## src/rtl/var_bw_mul_seq.sv

```systemverilog
// Iterative shift-add multiplier: one 2*LANE_W x 2*LANE_W or two LANE_W x LANE_W unsigned products.
// Optional early termination on an all-zero remaining multiplier: define VAR_BW_MUL_SEQ_EARLY_TERM_EN.
module var_bw_mul_seq #(
    parameter int LANE_W         = 8,
    parameter int BITS_PER_CYCLE = 1
) (
    input  logic                clk,
    input  logic                rst_n,
    input  logic                in_valid,
    output logic                in_ready,
    input  logic                para_mode,
    input  logic [2*LANE_W-1:0] a,
    input  logic [2*LANE_W-1:0] b,
    output logic                out_valid,
    input  logic                out_ready,
    output logic [4*LANE_W-1:0] p,
    output logic                busy
);

    localparam int W  = 2 * LANE_W;
    localparam int PW = 4 * LANE_W;
    localparam int K  = BITS_PER_CYCLE;
    localparam int CW = $clog2(W);

    localparam logic [CW-1:0] CNT_FULL = CW'(W / K - 1);
    localparam logic [CW-1:0] CNT_LANE = CW'(LANE_W / K - 1);

    localparam logic [1:0] S_IDLE = 2'd0;
    localparam logic [1:0] S_BUSY = 2'd1;
    localparam logic [1:0] S_DONE = 2'd2;

    generate
        if (!(K == 1 || K == 2 || K == 4) || (LANE_W % K != 0)) begin : g_bad_bits_per_cycle
            $error("var_bw_mul_seq: BITS_PER_CYCLE must be 1, 2 or 4 and divide LANE_W");
        end
    endgenerate

    logic [1:0]    state;
    logic          mode_q;
    logic [PW-1:0] mcand;
    logic [W-1:0]  mplier;
    logic [PW-1:0] acc;
    logic [CW-1:0] cnt;

    logic [PW-1:0] pp;
    logic [PW-1:0] mcand_lo;
    logic [PW-1:0] mcand_hi;
    logic [PW-1:0] acc_nxt;
    logic [W-1:0]  mplier_nxt;
    logic          last;

    assign in_ready  = (state == S_IDLE);
    assign busy      = (state == S_BUSY);
    assign out_valid = (state == S_DONE);

    // In lane mode the high multiplicand sits in the upper half, so lane sums never overlap.
    always_comb begin
        pp       = '0;
        mcand_lo = {{W{1'b0}}, mcand[W-1:0]};
        mcand_hi = {mcand[PW-1:W], {W{1'b0}}};
        for (int k = 0; k < K; k++) begin
            if (mode_q) begin
                if (mplier[k])          pp = pp + (mcand_lo << k);
                if (mplier[LANE_W + k]) pp = pp + (mcand_hi << k);
            end else if (mplier[k]) begin
                pp = pp + (mcand << k);
            end
        end
        acc_nxt = acc + pp;
        if (mode_q) mplier_nxt = {mplier[W-1:LANE_W] >> K, mplier[LANE_W-1:0] >> K};
        else        mplier_nxt = mplier >> K;
`ifdef VAR_BW_MUL_SEQ_EARLY_TERM_EN
        last = (cnt == '0) || (mplier_nxt == '0);
`else
        last = (cnt == '0);
`endif
    end

    always_ff @(posedge clk) begin
        if (!rst_n) begin
            state  <= S_IDLE;
            mode_q <= 1'b0;
            mcand  <= '0;
            mplier <= '0;
            acc    <= '0;
            cnt    <= '0;
            p      <= '0;
        end else begin
            case (state)
                S_IDLE: begin
                    if (in_valid) begin
                        mode_q <= para_mode;
                        mcand  <= para_mode ?
                                  {{LANE_W{1'b0}}, a[W-1:LANE_W], {LANE_W{1'b0}}, a[LANE_W-1:0]} :
                                  {{W{1'b0}}, a};
                        mplier <= b;
                        acc    <= '0;
                        cnt    <= para_mode ? CNT_LANE : CNT_FULL;
                        state  <= S_BUSY;
                    end
                end
                S_BUSY: begin
                    acc    <= acc_nxt;
                    mcand  <= mcand << K;
                    mplier <= mplier_nxt;
                    cnt    <= cnt - 1'b1;
                    if (last) begin
                        p     <= acc_nxt;
                        state <= S_DONE;
                    end
                end
                S_DONE: begin
                    if (out_ready) state <= S_IDLE;
                end
                default: state <= S_IDLE;
            endcase
        end
    end

endmodule

```

## config.mk

```make
export PLATFORM = ihp-sg13g2
export DESIGN_NAME = var_bw_mul_seq
export DESIGN_NICKNAME = d
export VERILOG_FILES = /design/src/rtl/var_bw_mul_seq.sv
export SDC_FILE = /design/constraint.sdc
export NUM_CORES = 1
export LEC_CHECK = 0
export ABC_AREA = 1
export BUFFER_PORTS_ARGS = -buffer_cell sg13g2_buf_4
export CORE_MARGIN = 35
export CORE_UTILIZATION = 38
export CTS_BUF_LIST = sg13g2_buf_16
export CTS_CLUSTER_DIAMETER = 40
export DETAILED_ROUTE_END_ITERATION = 10
export GPL_TIMING_DRIVEN = 0
export PLACE_DENSITY = 0.62
export RECOVER_POWER = 100
export SLEW_MARGIN = 30
export SYNTH_ARGS = -nofsm -noshare
export SYNTH_HDL_FRONTEND = slang
export SYNTH_SLANG_ARGS = --single-unit
```

## constraint.sdc

```tcl
create_clock -name clk -period 4.85 [get_ports clk]
set_input_delay 0.97 -clock clk [delete_from_list [all_inputs] [get_ports clk]]
set_output_delay 0.97 -clock clk [all_outputs]
set_load 0.01 [all_outputs]
```

==> results of run 1 <==
[worst max-delay path by stage]
stage / cells after the start / startpoint / slack (ps) / endpoint
detailed placement: 29 / mplier[0]$_SDFFE_PN0P_ / 1710 / acc[31]$_SDFFE_PN0P_
floorplan: 29 / mplier[0]$_SDFFE_PN0P_ / 2470 / acc[30]$_SDFFE_PN0P_
finish: 30 / mplier[0]$_SDFFE_PN0P_ / 1210 / acc[30]$_SDFFE_PN0P_
CTS: 29 / mplier[0]$_SDFFE_PN0P_ / 1670 / acc[31]$_SDFFE_PN0P_
global placement: 28 / mplier[0]$_SDFFE_PN0P_ / 2040 / acc[28]$_SDFFE_PN0P_
global route: 30 / mplier[0]$_SDFFE_PN0P_ / 840 / acc[30]$_SDFFE_PN0P_
[power groups by stage]
stage / clock [mW] / combinational (mW) / sequential [mW]
finish: 1.95 / 0.273 / 1.44
global route: 2.01 / 0.309 / 1.45
CTS: 1.96 / 0.292 / 1.44
detailed placement: 0 / 0.290 / 1.45
global placement: 0 / 0.265 / 1.45
floorplan: 0 / 0.152 / 1.45
[worst min-delay path, cell delays in order, from the launching register on]
cell	delay [ps]
dfrbpq_1	170
inv_1	30
a21oi_1	50
[state kept, by name, summed over array words and instances, names as in the netlist]
register / count
acc: 32
cnt: 4
mcand: 32
mode_q: 1
mplier: 16
p: 32
state: 2
[cell usage after synthesis (all sizes together), types with 3 or more instances]
master  count
a22oi      11
dfrbpq    119
nor2       70
xnor2      11
nand3      17
nand2b     25
inv        91
a221oi      9
nand2     121
a21oi     175
and3       10
nor3       21
xor2       16
buf        52
a21o        3
o21ai      76
and2        5
nor2b      28
[cells by family (layout without fill, tap and decap cells)]
group / after synthesis / count (layout) / share of synthesized area
flops: 119 / 119 / 0.476
compound gates: 274 / 274 / 0.210
other cells: 1 / 119 / 0.000593
xor+xnor: 27 / 27 / 0.0320
buf+inv: 143 / 319 / 0.0748
simple gates: 300 / 300 / 0.206
[metrics by stage]
| step | utilization | power (mW) | hold slack [ps] | cell area, um^2 | instances |
|---|---|---|---|---|---|
| floorplan | - | 1.60 | 279 | 13100 | 982 |
| global placement | 0.453 | 1.72 | 288 | 14100 | 1051 |
| detailed placement | 0.465 | 1.74 | 292 | 14500 | 1100 |
| CTS | 0.537 | 3.69 | 298 | 16700 | 1158 |
| global route | 0.526 | 3.77 | 313 | 16400 | 1158 |
| finish | 0.526 | 3.66 | 292 | 16400 | 1158 |
[per-layer routing]
metal / up-vias / wire (um)
Metal5: - / 4
Metal4: 2 / 611
Metal2: 2859 / 15400
Metal1: 3414 / -
Metal3: 107 / 14000
[layout make-up]
class / count / area (um^2) / area share
plain buffers: 52 / 392 / 0.0239
clock buffers: 49 / 2220 / 0.136
multi-input cells: 601 / 5390 / 0.330
clock inverters: 9 / 49.0 / 0.00299
inverters: 91 / 495 / 0.0303
repair buffers: 118 / 1120 / 0.0683
flip-flops and latches: 119 / 5830 / 0.356
tie cells: 119 / 864 / 0.0528
==> metrics.txt, run 1 <==
ANT nets after route 0; area leader, netlist dfrbpq_1; Setup CP Type flip-flop to flip-flop; worst skew pair latency 290 ps; power density cells 224 nW/um^2; sequential area share after synthesis 0.476; Initial Util 0.393; Worst-Margin Slew 344 ps; area grow syn2layout 33.6%; failing checks fanout limit; RSZ-0062 raised after global routing no; Mapped Area 12,200 um^2; number of I/O pins 72; Post-CTS Hold Buffers 0; Reg power frac 0.393; Die Ht 250 um; Post-CTS Setup Repair Bufs 0; Worst Hold End p[0]$_SDFFE_PN0P_; Worst-path clk slew 20 ps; switching share of total power 0.189; post-DP HPWL 24.2 mm; most frequent cells in the layout 174 x a21oi_1, 130 x buf_1, 119 x dfrbpq_1, 119 x tiehi, 117 x nand2_1; Core Box Area 31,100 um^2; FF-to-FF Start mplier[0]$_SDFFE_PN0P_; crit path time final 3640 ps; Metal2 GRT Util 0.151; distinct cell type count after synthesis 26; critical path startpoint category flip-flop; fillcell total 1,825; Place WS 1710 ps; worst reg2reg path endpoint acc[30]$_SDFFE_PN0P_; share of cells above drive strength 1 0.0777; yosys warns 1; vias in the first global route 6,549; clk sinks 119; WP data arrival 3800 ps; crit end category flip-flop; Clock Root Buffer buf_16; Pre-antenna DRT Iters 4; cell internal pwr 2.97 mW; drt drc 0; crit share post-route 0.751; grt total ovfl 0; pins over their fanout limit 1; Mean Syn Cell Area 14.2 um^2; n_taps 0; Worst Path Required 5010 ps; Seq cells post-synth 119; R2R depth 30; iteration-0 DRC count of the detailed router 328; gpl congestion 0.501; pins over their slew limit 0; crit path max fanout 8; R2R setup slack 1210 ps; sw power 693 uW; H-tree depth 5; TritonCTS clock tree done; Yosys top cell area share 0.476; status finished with violations; vias per cell 5.51; drt total wl 30.0 mm; ys flop type dfrbpq_1; Hold Path Cell Cnt 2; Chip Width 250 um; Die Footprint 62,300 um^2; Worst Clk Skew 9.78 ps; row cnt 46; Max VDD drop 5.93 mV; Critical path buffers and inverters 2; hold path start p[0]$_SDFFE_PN0P_; Post-Synthesis Cells 864; PortBufs 69; max-cap violation count 0; Layout Nets 1,188; slowest stage cell, crit path dlygate4sd3_1; most used cell, CP nand2_1; Sum Neg Setup Slack 0 ps; WL per Instance 25.9 um; Final Worst Setup Slack 1210 ps; Metal3 Track Usage GR 0.112; global-route wire length before repair 45.7 mm; Worst Hold Class flip-flop to flip-flop; CTS resizes 0; Critical Path Max Stage Delay 410 ps; final setup violation count 0; GRT Util Overall 0.0647; ANT cells 0; initial antenna violation count 0; Final Hold Viols 0; GR Util Metal4 0; Peak Freq 274 MHz; commonest non-fill, non-tap cell in the layout a21oi_1; Comb power frac 0.074; Leakage 1020 nW; CTS max path bufs 3; TritonCTS Buffers 49; Clk pwr share 0.532; Area contributors post-synth dfrbpq_1 48%, a21oi_1 13%, o21ai_1 5.6%; vias post-DR 6,382; Rel. slew slack 0.863; grt peak-use layer Metal2; largest net degree at the start of global routing 17; Largest delay share family, worst path simple AND/OR/NAND/NOR gates
(Power assumes the default switching activity.)
==> run 2: changes to the inputs <==
clock period = 3.8 ns   (was 4.85 ns; I/O delays follow)
==> run 2 against run 1 <==
The run still ends with fanout limit unresolved. Sequential power rose by 28%. Combinational power rose by 29%. Total power rose by 28%. Via count fell by 0.50%. Wire length rose by 0.19%. Critical path type unchanged. Largest cell class unchanged. Largest power group unchanged.
==> metrics.txt, run 2 (synthesis gave the netlist of run 1 again) <==
status finished with violations; failing checks fanout limit; max-cap violation count 0; row cnt 46; Worst path depth 30; Die Footprint 62,300 um^2; Clock Root Buffer buf_16; vias post-DR 6,350; share of cells above drive strength 1 0.0820; initial antenna violation count 0; Pre-antenna DRT Iters 4; Layout Nets 1,188; most frequent cells in the layout 174 x a21oi_1, 130 x buf_1, 119 x dfrbpq_1, 119 x tiehi, 113 x nand2_1; TritonCTS Buffers 49; vias per cell 5.48; CTS resizes 0; Worst Path Required 3960 ps; Critical Path Max Stage Delay 230 ps; pins over their fanout limit 1; Core Box Area 31,100 um^2; Initial Util 0.393; WL per Instance 26.0 um; grt total ovfl 0; n_taps 0; placed cell area 14,500 um^2; R2R depth 30; worst setup path end acc[30]$_SDFFE_PN0P_; Post-CTS Hold Buffers 0; Reg power frac 0.393; Post-CTS Setup Repair Bufs 0; crit path max fanout 8; number of I/O pins 72; max layer used Metal4; FF-to-FF Start mplier[0]$_SDFFE_PN0P_; GRT Util Overall 0.0647; most used cell, CP nand2_1; crit end category flip-flop; gpl congestion 0.501; WP data arrival 3470 ps; biggest regs acc x32, mcand x32, p x32; Setup CP Type flip-flop to flip-flop; Worst Setup SP mplier[0]$_SDFFE_PN0P_; post-DP HPWL 24.2 mm; sw power 887 uW; cell area after layout 16,400 um^2; Worst-path clk slew 20 ps; crit path time final 3320 ps; RSZ-0062 raised after global routing no; Comb power frac 0.075; pins over their slew limit 0; routed wl Metal4 355 um; switching share of total power 0.190; drt drc 0; commonest non-fill, non-tap cell in the layout a21oi_1; crit share post-route 0.873; iteration-0 DRC count of the detailed router 307; H-tree depth 5; Chip Width 250 um; Max VDD drop 7.57 mV; final setup violation count 0; ANT cells 0; Leakage 1020 nW; drt total wl 30.1 mm; largest net degree at the start of global routing 17; Hold Slack 292 ps; vias in the first global route 6,549; Final Hold Viols 0; Worst Hold Class flip-flop to flip-flop; worst reg2reg path endpoint acc[30]$_SDFFE_PN0P_; Critical path buffers and inverters 2; CTS max path bufs 3; Sum Neg Setup Slack 0 ps; Die Ht 250 um; Largest delay share family, worst path simple AND/OR/NAND/NOR gates; cell internal pwr 3.79 mW; PortBufs 69; Worst-Margin Slew 332 ps; clk sinks 119; Cells after DPL 1,100; Peak Freq 301 MHz; Rel. slew slack 0.868; wire length on Metal2 15.8 mm; worst skew pair latency 290 ps; Worst Clk Skew 10.7 ps; Clk pwr share 0.532; ANT nets after route 0; R2R setup slack 480 ps; Metal3 wire length 14.0 mm; slowest stage cell, crit path dfrbpq_1; power density cells 285 nW/um^2; critical path startpoint category flip-flop; TritonCTS clock tree done; Post-Layout Cell Count 1,158; area grow syn2layout 34.0%; global-route wire length before repair 45.7 mm
-- run 2: cell count changes in the layout (fill, tap and decap cells not counted), sizes merged --
cell         before  now
buf             215  216
dlygate4sd3       1    0
-- run 2: final cells by class --
cell class | count | area (um^2)
fill | 1821 | 14700
sequential | 119 | 5830
multi-input combinational | 601 | 5410
clock buffer | 49 | 2220
timing repair buffer | 118 | 1120
tie | 119 | 864
inverter | 91 | 495
buffer | 52 | 421
clock inverter | 9 | 49.0
-- run 2: worst min-delay path by stage --
stage,from,endpoint,slack (ps),cells past startpoint
floorplan,cnt[0]$_SDFFE_PN0P_,cnt[0]$_SDFFE_PN0P_,280,2
global placement,p[0]$_SDFFE_PN0P_,p[0]$_SDFFE_PN0P_,290,2
detailed placement,p[0]$_SDFFE_PN0P_,p[0]$_SDFFE_PN0P_,290,2
CTS,p[0]$_SDFFE_PN0P_,p[0]$_SDFFE_PN0P_,300,2
global route,p[0]$_SDFFE_PN0P_,p[0]$_SDFFE_PN0P_,310,2
finish,p[0]$_SDFFE_PN0P_,p[0]$_SDFFE_PN0P_,290,2
-- run 2: metrics by stage --
stage,utilization,setup WS (ps),power (mW)
after floorplan,-,1420,2.04
after global placement,0.453,993,2.19
after detailed placement,0.465,663,2.22
after CTS,0.537,616,4.71
after global routing,0.527,150,4.81
final,0.527,482,4.68
-- run 2: tightest hold or removal path, cell delays in order (launching register included) --
cell and delay, ps:
dfrbpq_1 170, inv_1 30, a21oi_1 50
-- run 2: per-layer routing --
metal | vias to the layer above | track usage
Metal5 | - | 0
Metal4 | 0 | 0
Metal3 | 77 | 0.112
Metal2 | 2862 | 0.151
Metal1 | 3411 | -
-- run 2: power by group through the flow --
stage                     Sequential [mW]  Combinational [mW]  Clock (mW)
after CTS                            1.84               0.372        2.50
after global placement               1.85               0.339           0
after floorplan                      1.85               0.194           0
final                                1.84               0.353        2.49
after detailed placement             1.85               0.370           0
after global routing                 1.85               0.397        2.57
==> run 3: changes to the inputs <==
BUFFER_PORTS_ARGS = -buffer_cell sg13g2_buf_1   (was -buffer_cell sg13g2_buf_4)
CORE_UTILIZATION = 59   (was 38)
PLACE_DENSITY = 0.88   (was 0.62)
==> run 3 against run 2 <==
The flow still finishes with violations (fanout limit). Final area down 1.5%. Clock-buffer cell count unchanged. Sequential power about the same. Maximum frequency down 4.5%. Sequential cell count unchanged. Highest routed layer is now Metal5.
==> metrics.txt, run 3 (synthesis gave the netlist of run 1 again) <==
power density cells 290 nW/um^2; Worst Hold Class flip-flop to flip-flop; total power 4.69 mW; worst skew pair latency 290 ps; share of cells above drive strength 1 0.0570; Die Ht 214 um; most frequent cells in the layout 174 x a21oi_1, 167 x buf_1, 119 x dfrbpq_1, 119 x tiehi, 108 x nand2_1; gpl congestion 0.516; GRT Util Overall 0.0971; Initial Util 0.608; worst setup path end acc[30]$_SDFFE_PN0P_; critical path startpoint category flip-flop; Pre-antenna DRT Iters 5; global-route wire length before repair 50.3 mm; drt drc 0; Worst-path clk slew 20 ps; Worst Path Required 3940 ps; Hold Path Cell Cnt 2; RSZ-0062 raised after global routing no; biggest regs acc x32, mcand x32, p x32; drt total wl 33.7 mm; Sum Neg Setup Slack 0 ps; vias per cell 6.32; initial antenna violation count 0; Leakage 376 nW; Rel. slew slack 0.862; multi-input logic area 5430 um^2; Critical Path Max Stage Delay 250 ps; FF-to-FF Start mplier[0]$_SDFFE_PN0P_; Post-CTS Hold Buffers 0; fillcell total 785; clk sinks 119; Max VDD drop 2.27 mV; Worst-Margin Slew 345 ps; worst reg2reg path endpoint acc[30]$_SDFFE_PN0P_; CTS max path bufs 3; R2R depth 27; row cnt 37; Layout Nets 1,188; R2R setup slack 330 ps; Setup CP Type flip-flop to flip-flop; TritonCTS Buffers 49; Core Box Area 20,100 um^2; ANT nets after route 0; Post-CTS Setup Repair Bufs 0; status finished with violations; n_taps 0; Final Hold Viols 0; iteration-0 DRC count of the detailed router 687; Die Footprint 45,800 um^2; crit path max fanout 8; crit share post-route 0.914; vias in the first global route 6,923; ANT cells 0; area grow syn2layout 32.0%; post-DP HPWL 22.8 mm; most used cell, CP nand2_2; Seq. cell area 5830 um^2; H-tree depth 5; Clock Root Buffer buf_16; CTS resizes 0; largest net degree at the start of global routing 17; PortBufs 69; commonest non-fill, non-tap cell in the layout a21oi_1; slowest stage cell, crit path o21ai_1; crit end category flip-flop; number of I/O pins 72; vias post-DR 7,320; failing checks fanout limit; grt total ovfl 0; WP data arrival 3620 ps; Peak Freq 288 MHz; WL per Instance 29.1 um; Worst Clk Skew 10.2 ps; Chip Width 214 um; crit path time final 3470 ps; final setup violation count 0; TritonCTS clock tree done; pins over their fanout limit 1; Worst Setup SP mplier[0]$_SDFFE_PN0P_; max-cap violation count 0; pins over their slew limit 0
==> run 3: cell count changes in the layout (fill, tap and decap cells not counted) <==
| cell | before | now |
|---|---|---|
| buf_4 | 33 | 0 |
| nand2_2 | 8 | 13 |
| nand2_1 | 113 | 108 |
| dlygate4sd2_1 | 3 | 0 |
| buf_2 | 3 | 2 |
| buf_1 | 130 | 167 |
==> run 3: metrics by stage <==
| step | instance area [um^2] | worst slack (ps) | hold slack [ps] | utilization | cells |
|---|---|---|---|---|---|
| after detailed placement | 14000 | 672 | 288 | 0.693 | 1100 |
| after global routing | 16200 | 85.6 | 314 | 0.803 | 1158 |
| final | 16200 | 328 | 303 | 0.803 | 1158 |
| after CTS | 16200 | 478 | 303 | 0.806 | 1158 |
| after floorplan | 13100 | 1420 | 279 | - | 982 |
| after global placement | 13600 | 1050 | 288 | 0.675 | 1051 |
==> run 3: area by class of cell <==
class / instances / area share
sequential: 119 / 0.361
multi-input combinational: 601 / 0.336
clock buffer: 49 / 0.138
tie: 119 / 0.0534
timing repair buffer: 118 / 0.0530
inverter: 91 / 0.0306
buffer: 52 / 0.0259
clock inverter: 9 / 0.00303
==> run 3: worst min path at each step <==
| stage | from | end | slack (ps) |
|---|---|---|---|
| final | acc[27]$_SDFFE_PN0P_ | acc[27]$_SDFFE_PN0P_ | 300 |
| after global routing | acc[7]$_SDFFE_PN0P_ | acc[7]$_SDFFE_PN0P_ | 310 |
| after CTS | acc[27]$_SDFFE_PN0P_ | acc[27]$_SDFFE_PN0P_ | 300 |
| after detailed placement | p[0]$_SDFFE_PN0P_ | p[0]$_SDFFE_PN0P_ | 290 |
| after global placement | p[0]$_SDFFE_PN0P_ | p[0]$_SDFFE_PN0P_ | 290 |
| after floorplan | cnt[0]$_SDFFE_PN0P_ | cnt[0]$_SDFFE_PN0P_ | 280 |
==> run 3: critical path, delay by kind of cell, from the launching register on <==
| kind | cells | cell delay, ps |
|---|---|---|
| compound gates | 4 | 680 |
| flops | 1 | 240 |
| buf+inv | 5 | 760 |
| simple gates | 18 | 1650 |
==> run 3: metal layers <==
layer   vias up  global-route usage  wire [um]  part of all wire
Metal1     3417                   -          -                 -
Metal3      537               0.142      13800              0.41
Metal5        -                   0        114            0.0034
Metal2     3350               0.248      16000              0.47
Metal4       16              0.0100       3880              0.12
==> run 3: power breakdown <==
part | internal (mW) | switching (mW)
sequential | 1.81 | 0.0367
combinational | 0.104 | 0.251
clock | 1.87 | 0.618
